<file path="src/rtl/reg_write_ctrl_pkg.sv">
// rtl/reg_write_ctrl_pkg.sv - shared widths and helpers for the register write path
`timescale 1ns/1ps
package reg_write_ctrl_pkg;

  localparam int DATA_W  = 32;
  localparam int ADDR_W  = 5;
  localparam int REG_CNT = 1 << ADDR_W;
  localparam logic [ADDR_W-1:0] ZERO_REG_ADDR = '0;

  // r0 is hardwired to zero when zero_ro is set, so it is never strobed or reported pending
  function automatic logic is_writable(input logic [ADDR_W-1:0] addr, input logic zero_ro);
    return !(zero_ro && (addr == ZERO_REG_ADDR));
  endfunction

endpackage

</file>
<file path="src/rtl/reg_write_ctrl_decoder_5x32.sv">
// rtl/reg_write_ctrl_decoder_5x32.sv - gate-level 5-to-32 one-hot decoder with enable
`timescale 1ns/1ps
module decoder_5x32 (
  output logic [31:0] y,
  input  logic [4:0]  a,
  input  logic        en
);

  logic [4:0] a_n;

  assign a_n = ~a;

  // Each output is an AND of en with one true/complement literal per address bit
  for (genvar i = 0; i < 32; i++) begin : g_row
    localparam logic [4:0] SEL = 5'(i);
    assign y[i] = en
                & (SEL[4] ? a[4] : a_n[4])
                & (SEL[3] ? a[3] : a_n[3])
                & (SEL[2] ? a[2] : a_n[2])
                & (SEL[1] ? a[1] : a_n[1])
                & (SEL[0] ? a[0] : a_n[0]);
  end

endmodule

</file>
<file path="src/rtl/reg_write_ctrl.sv">
// rtl/reg_write_ctrl.sv - in-order write buffer driving one-hot load strobes into the register bank
`timescale 1ns/1ps
module reg_write_ctrl
  import reg_write_ctrl_pkg::*;
#(
  parameter int DEPTH   = 2,
  parameter bit ZERO_RO = 1'b1
) (
  input  logic               clk,
  input  logic               rst,
  input  logic               wr_valid,
  output logic               wr_ready,
  input  logic [ADDR_W-1:0]  wr_addr,
  input  logic [DATA_W-1:0]  wr_data,
  input  logic               hold,
  output logic [REG_CNT-1:0] reg_load,
  output logic [DATA_W-1:0]  reg_wdata,
  output logic [REG_CNT-1:0] pending
);

  localparam int PTR_W = $clog2(DEPTH);
  localparam int CNT_W = PTR_W + 1;
  localparam logic [CNT_W-1:0] FULL = CNT_W'(DEPTH);

  logic [ADDR_W-1:0]  addr_q [DEPTH];
  logic [DATA_W-1:0]  data_q [DEPTH];
  logic [PTR_W-1:0]   rd_ptr;
  logic [PTR_W-1:0]   wr_ptr;
  logic [CNT_W-1:0]   count;
  logic               push;
  logic               pop;
  logic               load_en;
  logic [ADDR_W-1:0]  head_addr;
  logic [REG_CNT-1:0] dec_y;
  logic [REG_CNT-1:0] buf_pend;
  logic [PTR_W-1:0]   offs;

  // Ready comes from the registered count, so a pop at full frees the slot only on the next cycle
  assign wr_ready  = (count != FULL);
  assign push      = wr_valid && wr_ready;
  assign pop       = (count != '0) && !hold;
  assign head_addr = addr_q[rd_ptr];
  assign load_en   = pop && is_writable(head_addr, ZERO_RO);

  decoder_5x32 u_dec (
    .y  (dec_y),
    .a  (head_addr),
    .en (load_en)
  );

  always_ff @(posedge clk) begin
    if (push) begin
      addr_q[wr_ptr] <= wr_addr;
      data_q[wr_ptr] <= wr_data;
    end
  end

  always_ff @(posedge clk or posedge rst) begin
    if (rst) begin
      rd_ptr    <= '0;
      wr_ptr    <= '0;
      count     <= '0;
      reg_load  <= '0;
      reg_wdata <= '0;
    end else begin
      if (push) wr_ptr <= wr_ptr + 1'b1;
      if (pop)  rd_ptr <= rd_ptr + 1'b1;
      case ({push, pop})
        2'b10:   count <= count + 1'b1;
        2'b01:   count <= count - 1'b1;
        default: count <= count;
      endcase
      reg_load <= dec_y;
      if (pop) reg_wdata <= data_q[rd_ptr];
    end
  end

  // Entry i is live when its distance from the read pointer is below the fill count
  always_comb begin
    buf_pend = '0;
    offs     = '0;
    for (int i = 0; i < DEPTH; i++) begin
      offs = PTR_W'(i) - rd_ptr;
      if (({1'b0, offs} < count) && is_writable(addr_q[i], ZERO_RO))
        buf_pend[addr_q[i]] = 1'b1;
    end
  end

  assign pending = buf_pend | reg_load;

endmodule

</file>
<file path="config.mk">
export PLATFORM = ihp-sg13g2
export DESIGN_NAME = reg_write_ctrl
export DESIGN_NICKNAME = d
export VERILOG_FILES = /design/src/rtl/reg_write_ctrl_pkg.sv /design/src/rtl/reg_write_ctrl_decoder_5x32.sv /design/src/rtl/reg_write_ctrl.sv
export SDC_FILE = /design/constraint.sdc
export NUM_CORES = 1
export LEC_CHECK = 0
export BUFFER_PORTS_ARGS = -buffer_cell sg13g2_buf_2
export CELL_PAD_IN_SITES_DETAIL_PLACEMENT = 2
export CELL_PAD_IN_SITES_GLOBAL_PLACEMENT = 2
export CORE_MARGIN = 22
export CORE_UTILIZATION = 40
export DETAILED_ROUTE_END_ITERATION = 8
export MAX_ROUTING_LAYER = Metal4
export PLACE_DENSITY_LB_ADDON = 0.1
export SLEW_MARGIN = 0
export SYNTH_ARGS = -nofsm -noshare
export SYNTH_HDL_FRONTEND = slang
export SYNTH_SLANG_ARGS = --single-unit
</file>
<file path="constraint.sdc">
create_clock -name clk -period 4 [get_ports clk]
set_clock_uncertainty 0.2 [all_clocks]
set_input_delay 0.8 -clock clk [delete_from_list [all_inputs] [get_ports clk]]
set_output_delay 0.8 -clock clk [all_outputs]
set_load 0.01 [all_outputs]
</file>
<file path="ihp-sg13g2_excerpts/config.mk">
# Excerpt of ihp-sg13g2/config.mk
# The design's config.mk overrides what is set with ?=.
export DONT_USE_CELLS += \
sg13g2_lgcp_1 \
sg13g2_sighold \
sg13g2_slgcp_1 \
sg13g2_dfrbp_2
export IO_PLACER_V ?= Metal2
export IO_PLACER_H ?= Metal3
export CORE_MARGIN ?= 17.5
export PLACE_DENSITY ?= 0.65
export MIN_ROUTING_LAYER    ?= Metal2
export MAX_ROUTING_LAYER    ?= Metal5
</file>
<file path="ihp-sg13g2_excerpts/tech.lef">
# Excerpt of ihp-sg13g2/lef/sg13g2_tech.lef
LAYER Metal2
  TYPE ROUTING ;
  DIRECTION VERTICAL ;
  PITCH 0.48 ;
  WIDTH 0.20 ;
END Metal2
LAYER Metal3
  TYPE ROUTING ;
  DIRECTION HORIZONTAL ;
  PITCH 0.42 ;
  WIDTH 0.20 ;
END Metal3
LAYER Metal4
  TYPE ROUTING ;
  DIRECTION VERTICAL ;
  PITCH 0.48 ;
  WIDTH 0.20 ;
END Metal4
LAYER Metal5
  TYPE ROUTING ;
  DIRECTION HORIZONTAL ;
  PITCH 0.42 ;
  WIDTH 0.20 ;
END Metal5
# Excerpt of ihp-sg13g2/lef/sg13g2_stdcell.lef
SITE CoreSite
  CLASS CORE ;
  SIZE 0.48 BY 3.78 ;
END CoreSite
</file>
<file path="ihp-sg13g2_excerpts/setRC.tcl">
# Excerpt of ihp-sg13g2/setRC.tcl
# kohm/um and pF/um, for estimates until the routed wires are extracted.
set_layer_rc -layer Metal2 -resistance 2.53519E-03 -capacitance 1.69121E-04
set_layer_rc -layer Metal3 -resistance 1.54329E-03 -capacitance 1.82832E-04
set_layer_rc -layer Metal4 -resistance 6.31424E-04 -capacitance 1.66454E-04
set_layer_rc -layer Metal5 -resistance 6.84051E-04 -capacitance 8.57431E-05
set_wire_rc -signal -resistance 2.07259E-03 -capacitance 1.73072E-04
set_wire_rc -clock -resistance 2.48603E-03 -capacitance 1.44812E-04
</file>
<file path="ihp-sg13g2_excerpts/cells.lib">
/* Parts of the Liberty data used for synthesis and timing (excerpt, values as in the source). It
   holds, for a selection of cell families, the type with the most total area after synthesis of run
   1. It also covers part of the worst setup path after layout of run 1. Delay tables are given for
   some arcs of that path, cut to the rows and columns near its slews and loads. The other tables
   are samples, cut to their first index points. Other cells, attributes and tables are omitted. */
/* ihp-sg13g2/lib/sg13g2_stdcell_typ_1p20V_25C.lib */
library (sg13g2_stdcell_typ_1p20V_25C) {
  delay_model : table_lookup;
  capacitive_load_unit (1,pf);
  leakage_power_unit : "1pW";
  time_unit : "1ns";
  voltage_unit : "1V";
  nom_temperature : 25;
  nom_voltage : 1.2;
  operating_conditions (sg13g2_stdcell_typ_1p20V_25C) {
    process : 1;
    temperature : 25;
    voltage : 1.2;
  }
  lu_table_template (TIMING_DELAY_7x7ds1) {
    variable_1 : input_net_transition;
    variable_2 : total_output_net_capacitance;
  }
  power_lut_template (passive_POWER_7x1ds1) {
    variable_1 : input_transition_time;
  }
  cell (sg13g2_buf_2) {
    area : 9.072;
    pin (X) {
      direction : "output";
      function : "A";
      max_capacitance : 0.6;
      timing () {
        related_pin : "A";
        timing_sense : positive_unate;
        timing_type : combinational;
        cell_fall (TIMING_DELAY_7x7ds1) {
          index_1 ("0.0186, 0.0966, 0.174");
          index_2 ("0.001, 0.0468, 0.078");
          values ( \
            "0.0610477, 0.122568, 0.157706", \
            "0.0973287, 0.160149, 0.195372", \
            "0.121182, 0.185907, 0.221283" \
          );
        }
      }
    }
    pin (A) {
      direction : "input";
      capacitance : 0.00261926;
    }
  }
  cell (sg13g2_dfrbpq_1) {
    area : 48.9888;
    cell_leakage_power : 510.516;
    pin (Q) {
      direction : "output";
      function : "IQ";
      max_capacitance : 0.3;
      timing () {
        related_pin : "CLK";
        timing_sense : non_unate;
        timing_type : rising_edge;
        cell_fall (TIMING_DELAY_7x7ds1) {
          index_1 ("0.0186, 0.0966");
          index_2 ("0.001, 0.0234, 0.039");
          values ( \
            "0.154285, 0.209118, 0.243731", \
            "0.191894, 0.246853, 0.281603" \
          );
        }
      }
    }
    pin (CLK) {
      direction : "input";
      capacitance : 0.00276968;
      internal_power () {
        rise_power (passive_POWER_7x1ds1) {
          index_1 ("0.0186, 0.0966");
          values ( \
            "0.0110468, 0.0106605" \
          );
        }
      }
    }
    pin (D) {
      direction : "input";
      capacitance : 0.00141962;
    }
    pin (RESET_B) {
      direction : "input";
      capacitance : 0.00508666;
    }
    ff (IQ,IQN) {
      clear : "RESET_B'";
      clocked_on : "CLK";
      next_state : "D";
    }
  }
  cell (sg13g2_mux2_1) {
    area : 18.144;
    cell_leakage_power : 246.339;
    pin (X) {
      direction : "output";
      function : "(!S*A0)+(S*A1)";
      max_capacitance : 0.3;
    }
    pin (A0) {
      direction : "input";
      capacitance : 0.00278055;
    }
    pin (A1) {
      direction : "input";
      capacitance : 0.00288461;
    }
    pin (S) {
      direction : "input";
      capacitance : 0.00505031;
    }
  }
  cell (sg13g2_nor2_1) {
    area : 7.2576;
    cell_leakage_power : 82.9235;
    pin (Y) {
      direction : "output";
      function : "!(A+B)";
      max_capacitance : 0.3;
    }
    pin (A) {
      direction : "input";
      capacitance : 0.00304068;
    }
    pin (B) {
      direction : "input";
      capacitance : 0.00291906;
    }
  }
  cell (sg13g2_o21ai_1) {
    area : 9.072;
    pin (Y) {
      direction : "output";
      function : "!((A1+A2)*B1)";
      max_capacitance : 0.3;
      timing () {
        related_pin : "A2";
        timing_sense : negative_unate;
        timing_type : combinational;
        cell_rise (TIMING_DELAY_7x7ds1) {
          index_1 ("0.0186, 0.0966");
          index_2 ("0.0648, 0.108");
          values ( \
            "0.501108, 0.797254", \
            "0.537206, 0.834034" \
          );
        }
      }
    }
    pin (A1) {
      direction : "input";
      capacitance : 0.00337155;
    }
    pin (A2) {
      direction : "input";
      capacitance : 0.0033406;
    }
    pin (B1) {
      direction : "input";
      capacitance : 0.00320963;
    }
  }
  cell (sg13g2_or2_1) {
    area : 9.072;
    pin (X) {
      direction : "output";
      function : "(A+B)";
      max_capacitance : 0.3;
      timing () {
        related_pin : "B";
        timing_sense : positive_unate;
        timing_type : combinational;
        cell_fall (TIMING_DELAY_7x7ds1) {
          index_1 ("0.0186, 0.0966, 0.174");
          index_2 ("0.001, 0.0234, 0.039");
          values ( \
            "0.0860163, 0.150795, 0.186651", \
            "0.117977, 0.183621, 0.219802", \
            "0.140645, 0.207804, 0.244218" \
          );
        }
      }
    }
    pin (A) {
      direction : "input";
      capacitance : 0.00246875;
    }
    pin (B) {
      direction : "input";
      capacitance : 0.00229712;
    }
  }
}
</file>
# The excerpt's cells in the synthesized netlist of run 1
# synth_cells_by_type
cell_type,count,area_um2
dfrbpq_1,141,6907.4
mux2_1,80,1451.5
nor2_1,71,515.3
o21ai_1,43,390.1
buf_2,17,154.2
or2_1,7,63.5
other types (29),247,2500.2
all cells,606,11982.3

# Worst setup path after layout of run 1, arc by arc
# With extracted wires. A load is pins plus wire; the timer also models wire resistance, so a delay can differ from the table's value at that load.
# layout_launch
path_kind,register -> output
launch_clk_at_ns,0.3652
# layout_arcs
cell_type,arc,edges,wire_delay_in_ns,in_slew_ns,load_cap_pF,arc_delay_ns
dfrbpq_1,CLK -> Q,rise -> fall,0.0000,0.0227,0.0156,0.1918
nor2b_1,B_N -> Y,fall -> fall,0.0002,0.0558,0.0204,0.1219
o21ai_1,A2 -> Y,fall -> rise,0.0002,0.0786,0.0660,0.5361
o21ai_1,A1 -> Y,rise -> fall,0.0012,0.6612,0.0090,0.2071
or2_1,B -> X,fall -> fall,0.0001,0.1448,0.0069,0.1495
buf_2,A -> X,fall -> fall,0.0001,0.0406,0.0155,0.0908
# layout_capture
arrival_time_ns,1.6644
required_time_ns,3.0000
path_slack_ns,1.3356

==> metrics.md, run 1 <==
| Metric | Value |
|---|---|
| Status | complete, but fails checks |
| Failing checks | fanout limit |
| Worst-Margin Slew | 0.661 ns |
| CTS Sinks | 141 |
| Post-cts hold buffer count | 0 |
| WHS Path Cells | 2 |
| Final Critical Period | 2.66 ns |
| Worst IR Drop VDD | 0.00662 V |
| Post-CTS Setup Repair Bufs | 0 |
| Final Cycle Share | 66.6% |
| Critical path arrival | 1.66 ns |
| Initial DRC count | 190 |
| Row count | 45 |
| Final setup TNS | 0 ns |
| Tap cells | 0 |
| Area growth syn-to-layout | 26.0% |
| Post-synthesis register bit count | 141 |
| Fraction of synthesized cell area in xor and xnor cells | 0.242% |
| Crit. End Element | primary output |
| Multi-input logic area | 0.00444 mm² |
| CTS buffer count | 49 |
| Final setup viols | 0 |
| Number of global-route vias before repair | 5,859 |
| Initial Util | 40.8% |
| PwrDens | 403 mW/mm² |
| Simple-Gate Fraction of Synth Area | 18.2% |
| Cells on worst reg2reg path | 7 |
| Placer congestion estimate | 0.681 |
| CP startpoint kind | flip-flop |
| PortBufs | 135 |
| Die X | 217 µm |
| Max-fanout violation count | 1 |
| Overall die height | 217 µm |
| RSZ-0062 raised after global routing | no |
| Drt via density | 5.72 |
| Drt wl/cell | 33.0 µm |
| Total power | 6.09 mW |
| Leakage | 981 nW |
| Worst slew margin | 73.6% |
| Worst skew pair latency | 0.37 ns |
| Mapped Cells | 606 |
| Largest net degree at the start of global routing | 17 |
| Post-route ant nets | 0 |
| Final wirelength | 29,100 µm |
| Placed wire-length estimate | 22,500 µm |
| Total of warnings raised by yosys | 1 |
| Die area | 0.0471 mm² |
| Worst Path Required | 3.00 ns |
| R2R Setup Slk | 2.05 ns |
| GRT Residual Overflow | 0 |
| Drt drc | 0 |
| Routed vias | 5,048 |
| CP max FO | 8 |
| Fillers | 1,790 |
| H-tree Lvls | 5 |
| Synth Cell Area | 0.0120 mm² |
| Final Cell Area | 0.0151 mm² |
| Synth unique cells | 35 |
| Initial antenna violation count | 0 |
| Root buffer cell | buf_8 |
| Most frequent cells in the layout | 141 x dfrbpq_1, 135 x buf_2, 80 x mux2_1 |
| Post-synthesis compound-gate area fraction | 6.37% |
| Placed standard-cell area | 0.0135 mm² |
| Largest family of logic cells by synthesized area | simple AND/OR/NAND/NOR gates |
| Global-route wire length before repair | 44,600 µm |
| Hold WC Path Type | reg -> reg |
| IO Count | 138 |
| Core footprint | 0.0294 mm² |
| Post-synthesis mux area share | 12.3% |
| Layout cell share with drive strength beyond 1 | 22.1% |
| Diode count | 0 |
| Avg Cell Area, Syn | 19.8 µm² |
| Fin nets | 912 |
| Hold Vio Cnt, Final | 0 |
| CTS clk-pin slew, worst paths | 0.03 ns |
| Sequential area share after synthesis | 57.6% |
| FMAX | 375 MHz |
| Post-CTS resize count | 0 |
| Storage element area | 0.00691 mm² |
| Max-Cap Viols | 0 |
| TritonCTS clock tree | done |
| GR Util All Layers | 11.6% |
| Final Max Tran Viols | 0 |
| Critical path class | reg -> out |
| Commonest non-fill, non-tap cell in the layout | dfrbpq_1 |
| DRT Pass-1 Iters | 4 |
| CTS max path bufs | 3 |
per-stage QoR:
step	cells	hold WS (ns)	setup WS (ns)	utilization (%)
floorplan	680	0.0806	1.62	-
global placement	820	0.0725	1.70	46.0
detailed placement	820	0.0785	1.65	46.0
CTS	882	0.0866	1.32	51.3
global route	882	0.103	1.20	51.3
finish	882	0.0833	1.34	51.3
state kept, by name (all words and copies together) (netlist names):
name       count
wr_ptr         1
reg_wdata     32
addr_q        10
data_q        64
count          2
reg_load      31
rd_ptr         1
where the power goes:
group	internal [mW]	total [mW]	switching, mW
registers	2.67	2.89	0.223
logic	0.694	1.49	0.796
clock network	1.19	1.71	0.511
total	4.55	6.09	1.53
final cells by class:
| class | instances | share of cell area, % |
|---|---|---|
| Timing Repair Buffer | 186 | 10.6 |
| Inverter | 4 | 0.144 |
| Tie cell | 76 | 3.65 |
| Clock inverter | 13 | 0.469 |
| Sequential cell | 141 | 45.8 |
| Multi-Input combinational cell | 413 | 29.4 |
| Clock buffer | 49 | 9.97 |
per-layer routing:
layer	up-vias	GRT usage, %	part of all wire, %	wire length, µm
Metal1	2618	-	-	-
Metal2	2385	21.6	56	16400
Metal3	45	12.7	42	12200
Metal4	0	0.140	1.5	427
Metal5	-	-	0	0
cells in the mapped netlist:
library cell / number / area [µm²]
nand3_1: 9 / 81.6
a21o_1: 1 / 12.7
a21o_2: 1 / 14.5
xnor2_1: 2 / 29.0
mux2_2: 1 / 20.0
mux2_1: 80 / 1450
nor4_1: 1 / 10.9
nand2_2: 1 / 10.9
a21oi_1: 35 / 318
nor2b_2: 2 / 25.4
or2_1: 7 / 63.5
tielo: 1 / 7.26
o21ai_1: 43 / 390
inv_1: 4 / 21.8
nand2b_2: 1 / 14.5
nand4_1: 6 / 65.3
buf_2: 17 / 154
a21oi_2: 2 / 29.0
dfrbpq_1: 141 / 6910
nor3_2: 1 / 16.3
nand2b_1: 9 / 81.6
nor2_2: 2 / 21.8
or3_1: 25 / 318
buf_8: 12 / 283
tiehi: 1 / 7.26
nand2_1: 51 / 370
nor2_1: 71 / 515
and4_1: 1 / 14.5
nor3_1: 10 / 90.7
nand3b_1: 2 / 25.4
buf_1: 12 / 87.1
nor2b_1: 45 / 408
and2_1: 2 / 18.1
and3_1: 2 / 25.4
buf_4: 5 / 72.6
logic make-up (layout without fill, tap and decap cells):
group	count (synthesis)	in the layout
flops	141	141
other cells	2	76
buf+inv	50	252
mux	81	81
xor+xnor	2	2
simple gates	248	248
compound gates	82	82
final timing paths:
kind / endpoint / from
hold / removal: reg_wdata[3] / reg_wdata[3]
setup / recovery: pending[21] / count[0]
hold reg to reg: reg_wdata[3] / reg_wdata[3]
max in group asynchronous: reg_wdata[30] / rst
setup reg to reg: data_q[1][16] / count[1]
min in group asynchronous: reg_load[26] / rst
worst max-delay path, stage by stage (launching register included):
cell	delay, ns
dfrbpq_1	0.19
nor2b_1	0.12
o21ai_1	0.54
o21ai_1	0.21
or2_1	0.15
buf_2	0.09
No activity file was read; power rests on OpenSTA's default activity.
==> run 2, diff against run 1 <==
- CORE_UTILIZATION: 40 -> 38
- clock period: 4 -> 2.51 ns (I/O delays scaled with it)
==> metrics.md, run 2 (same netlist as run 1, synthesis figures left out) <==
| Metric | Value |
|---|---|
| Post-route ant nets | 0 |
| Final setup TNS | 0 ns |
| IO Count | 138 |
| Worst slew margin | 76.2% |
| Hold path startpoint | reg_wdata[28] |
| Slowest-stage cell, CP | o21ai_1 |
| Tap cells | 0 |
| Fillers | 1,905 |
| CP Cell Sequence | buf_1 -> o21ai_1 -> nor2_1 -> or3_1 -> buf_2 |
| Post-CTS Setup Repair Bufs | 0 |
| Placed wire-length estimate | 22,900 µm |
| Critical Path Sink | pending[11] |
| Placer congestion estimate | 0.660 |
| Critical path arrival | 1.62 ns |
| RSZ-0062 raised after global routing | no |
| Drt drc | 0 |
| Post-CTS resize count | 0 |
| Metal3 Routed Length | 12,100 µm |
| Max-Cap Viols | 0 |
| Worst skew pair latency | 0.37 ns |
| CTS Sinks | 141 |
| Hold Vio Cnt, Final | 0 |
| Metal2 WL | 16,800 µm |
| Core footprint | 0.0308 mm² |
| DR WL Metal4 | 299 µm |
| R2R Setup Slk | 0.72 ns |
| Die X | 222 µm |
| Fin nets | 913 |
| Initial DRC count | 186 |
| Total power | 9.69 mW |
| Root buffer cell | buf_8 |
| Final Critical Period | 2.32 ns |
| DRT Pass-1 Iters | 4 |
| WP buf/inv | 2 |
| Most flops, register | data_q |
| Final setup viols | 0 |
| Hold WC Path Type | reg -> reg |
| Final wirelength | 29,200 µm |
| Drt wl/cell | 33.1 µm |
| Drt via density | 5.87 |
| PortBufs | 135 |
| Overall die height | 222 µm |
| Routed vias | 5,186 |
| Diode count | 0 |
| CTS max path bufs | 3 |
| Commonest non-fill, non-tap cell in the layout | dfrbpq_1 |
| Failing checks | fanout limit |
| GRT Residual Overflow | 0 |
| CP top delay family | compound AO/OA/AOI/OAI gates |
| TritonCTS clock tree | done |
| R2R Path Start | count[0] |
| Largest net degree at the start of global routing | 17 |
| PwrDens | 642 mW/mm² |
| Largest register FFs | 64 |
| Max incr delay on CP | 0.50 ns |
| WHS Path Cells | 2 |
| FMAX | 430 MHz |
| Initial Util | 38.9% |
| CTS buffer count | 49 |
| Worst Path Required | 1.81 ns |
| Status | complete, but fails checks |
| GR Util All Layers | 11.2% |
| CP max FO | 8 |
| Post-cts hold buffer count | 0 |
| CTS clk-pin slew, worst paths | 0.03 ns |
| Crit. End Element | primary output |
| Global-route wire length before repair | 44,300 µm |
| Final Cycle Share | 92.5% |
| Number of global-route vias before repair | 5,869 |
| Leakage | 1070 nW |
| Max-fanout violation count | 1 |
| Worst path depth | 5 |
| H-tree Lvls | 5 |
| Most frequent cells in the layout | 141 x dfrbpq_1, 137 x buf_2, 80 x mux2_1 |
| Cells on worst reg2reg path | 6 |
| Final Max Tran Viols | 0 |
| Die area | 0.0491 mm² |
| Critical path class | reg -> out |
| Layout cell share with drive strength beyond 1 | 22.3% |
| Row count | 46 |
| Area growth syn-to-layout | 26.0% |
| Critical Path Source | count[1] |
| CP startpoint kind | flip-flop |
| Top Registers | data_q (64), reg_wdata (32), reg_load (31) |
| Worst-Margin Slew | 0.597 ns |
| R2R Path End | data_q[1][4] |
| Worst IR Drop VDD | 0.00722 V |
| Initial antenna violation count | 0 |
run 2: changes by cell type in the layout (fill, tap and decap cells not counted), sizes merged:
| cell | delta |
|---|---|
| buf | +1 |
run 2: layout make-up:
cell class | instances | area, µm² | share of cell area (%)
Clock buffer | 49 | 1500 | 9.96
Clock inverter | 13 | 70.8 | 0.469
Inverter | 4 | 21.8 | 0.144
Multi-Input combinational cell | 413 | 4440 | 29.4
Sequential cell | 141 | 6910 | 45.7
Tie cell | 76 | 552 | 3.65
Timing Repair Buffer | 187 | 1610 | 10.6
run 2: worst min path at each step:
stage,end
6_report,reg_wdata[28]
2_1_floorplan,wr_ptr
3_3_place_gp,reg_wdata[22]
3_5_place_dp,reg_wdata[5]
5_1_grt,reg_wdata[5]
4_1_cts,reg_wdata[5]
run 2: metal layers:
metal	global-route usage [%]	part of all wire [%]
Metal2	21.3	58
Metal3	12.0	41
Metal4	0.0546	1.0
Metal5	-	0
run 2: where the power goes:
group | switching, mW | total, mW | internal (mW)
Sequential | 0.367 | 4.62 | 4.25
Combinational | 1.24 | 2.34 | 1.11
Clock | 0.829 | 2.73 | 1.90
Total | 2.43 | 9.69 | 7.26
run 2: metrics by stage:
step / instance area, µm² / util (%) / setup WS, ns / hold WS [ns] / cells
5_1_grt: 15100 / 49.0 / 0.0403 / 0.0975 / 883
3_5_place_dp: 13500 / 43.9 / 0.566 / 0.0763 / 821
4_1_cts: 15100 / 49.0 / 0.155 / 0.0835 / 883
2_1_floorplan: 12500 / - / 0.429 / 0.0806 / 680
6_report: 15100 / 49.0 / 0.187 / 0.0803 / 883
3_3_place_gp: 13500 / 43.9 / 0.624 / 0.0720 / 821
run 2: tightest hold or removal path: cells and delay by family (launching register included):
| family | cells | cell delay [ns] |
|---|---|---|
| flops | 1 | 0.17 |
| simple gates | 1 | 0.04 |
| compound gates | 1 | 0.04 |
==> run 3, diff against run 2 <==
- MAX_ROUTING_LAYER: Metal4 -> default
==> metrics.md, run 3 (same netlist as run 1, synthesis figures left out) <==
| Metric | Value |
|---|---|
| Clock share of power | 28.2% |
| Hold Vio Cnt, Final | 0 |
| Worst Hold End | reg_wdata[28] |
| Final wirelength | 29,200 µm |
| Post-CTS resize count | 0 |
| Hold WC Path Type | reg -> reg |
| WP buf/inv | 2 |
| Final non-filler cell total | 883 |
| CP Cell Sequence | buf_1 -> o21ai_1 -> nor2_1 -> or3_1 -> buf_2 |
| Fin nets | 913 |
| Final hold slack | 0.0802 ns |
| Hold path startpoint | reg_wdata[28] |
| FMAX | 425 MHz |
| Post-cts hold buffer count | 0 |
| Worst slew margin | 74.9% |
| Post-route ant nets | 0 |
| Initial DRC count | 169 |
| Final Max Tran Viols | 0 |
| Drt drc | 0 |
| Area growth syn-to-layout | 26.0% |
| CTS max path bufs | 3 |
| Post-CTS Setup Repair Bufs | 0 |
| GRT Residual Overflow | 0 |
| Commonest non-fill, non-tap cell in the layout | dfrbpq_1 |
| Crit. End Element | primary output |
| Final setup TNS | 0 ns |
| Placed standard-cell area | 0.0135 mm² |
| Largest register FFs | 64 |
| Overall die height | 222 µm |
| Sw frac | 25.1% |
| CTS clk-pin slew, worst paths | 0.03 ns |
| CP top delay family | compound AO/OA/AOI/OAI gates |
| PwrDens | 642 mW/mm² |
| R2R Setup Slk | 0.74 ns |
| Max incr delay on CP | 0.52 ns |
| Final Cell Area | 0.0151 mm² |
| Layout cell share with drive strength beyond 1 | 22.3% |
| Status | complete, but fails checks |
| Top Registers | data_q (64), reg_wdata (32), reg_load (31) |
| CP startpoint kind | flip-flop |
| R2R Path End | data_q[1][4] |
| Worst IR Drop VDD | 0.00728 V |
| Cells on worst reg2reg path | 6 |
| Drt via density | 5.82 |
| R2R Path Start | count[0] |
| GR Util All Layers | 8.07% |
| Row count | 46 |
| Max-fanout violation count | 1 |
| Placer congestion estimate | 0.532 |
| Failing checks | fanout limit |
| WHS Path Cells | 2 |
| Most frequent cells in the layout | 141 x dfrbpq_1, 137 x buf_2, 80 x mux2_1 |
| IO Count | 138 |
| RSZ-0062 raised after global routing | no |
| Initial Util | 38.9% |
| Root buffer cell | buf_8 |
| DRT Pass-1 Iters | 4 |
| Worst skew pair latency | 0.37 ns |
| H-tree Lvls | 5 |
| Leakage | 1070 nW |
| Worst-Margin Slew | 0.628 ns |
| Most flops, register | data_q |
| Critical path arrival | 1.65 ns |
| TritonCTS clock tree | done |
| Net Sw Power | 2.44 mW |
| Final setup viols | 0 |
| Global-route wire length before repair | 44,100 µm |
| Max-Cap Viols | 0 |
| Die area | 0.0491 mm² |
| Final Critical Period | 2.35 ns |
| Routed vias | 5,138 |
| Diode count | 0 |
| CTS Sinks | 141 |
| CP max FO | 8 |
| CTS buffer count | 49 |
| Slowest-stage cell, CP | o21ai_1 |
| Die X | 222 µm |
| Seq pwr share | 47.6% |
| Drt wl/cell | 33.1 µm |
| Total power | 9.70 mW |
| Int Pwr | 7.26 mW |
| Combinational share of power | 24.2% |
| Tap cells | 0 |
| Core footprint | 0.0308 mm² |
| Critical path class | reg -> out |
| Placed cells | 821 |
| Number of global-route vias before repair | 5,833 |
| Largest net degree at the start of global routing | 17 |
| Initial antenna violation count | 0 |
| Worst Path Required | 1.81 ns |
| PortBufs | 135 |
| Placed wire-length estimate | 22,900 µm |
| Final Cycle Share | 93.8% |
## run 3: worst max-delay path by stage
stage                        start           to  slack [ns]  cells after the start
after floorplan                rst     count[0]        0.43                      1
after global placement    count[1]   pending[4]        0.62                      5
after detailed placement  count[1]   pending[7]        0.57                      5
after CTS                 count[1]  pending[21]        0.15                      5
after global routing      count[1]  pending[21]        0.04                      5
final                     count[1]  pending[11]        0.16                      5
## run 3: final cells by class
| class | count | area [µm²] |
|---|---|---|
| Timing Repair Buffer | 187 | 1610 |
| Tie cell | 76 | 552 |
| Inverter | 4 | 21.8 |
| Sequential cell | 141 | 6910 |
| Clock buffer | 49 | 1500 |
| Fill cell | 1905 | 15700 |
| Clock inverter | 13 | 70.8 |
| Multi-Input combinational cell | 413 | 4440 |
## run 3: power groups by stage
| stage | combinational (mW) | sequential (mW) | clock, mW |
|---|---|---|---|
| detailed placement | 2.36 | 4.64 | 0 |
| finish | 2.35 | 4.62 | 2.73 |
| floorplan | 1.73 | 4.52 | 0 |
| global route | 2.61 | 4.70 | 2.88 |
| global placement | 2.29 | 4.61 | 0 |
| CTS | 2.38 | 4.63 | 2.77 |
## run 3: stage by stage
step	util [%]	setup slack [ns]
2_1_floorplan	-	0.429
3_3_place_gp	43.9	0.624
3_5_place_dp	43.9	0.566
4_1_cts	49.0	0.155
5_1_grt	49.0	0.0410
6_report	49.0	0.155
## run 3: routing by layer
layer / share of wire (%) / wire [µm] / vias to the layer above / track usage [%]
Metal1: - / - / 2632 / -
Metal4: 0.44 / 128 / 0 / 0.0546
Metal5: 0 / 0 / - / 0
Metal2: 58 / 17100 / 2481 / 21.3
Metal3: 41 / 12000 / 25 / 12.0
## run 3: worst register-to-register path: cells and delay by family (launching register included)
family,cells,stage delay (ns)
mux,1,0.16
buf+inv,3,0.59
flops,1,0.21
simple gates,2,0.49
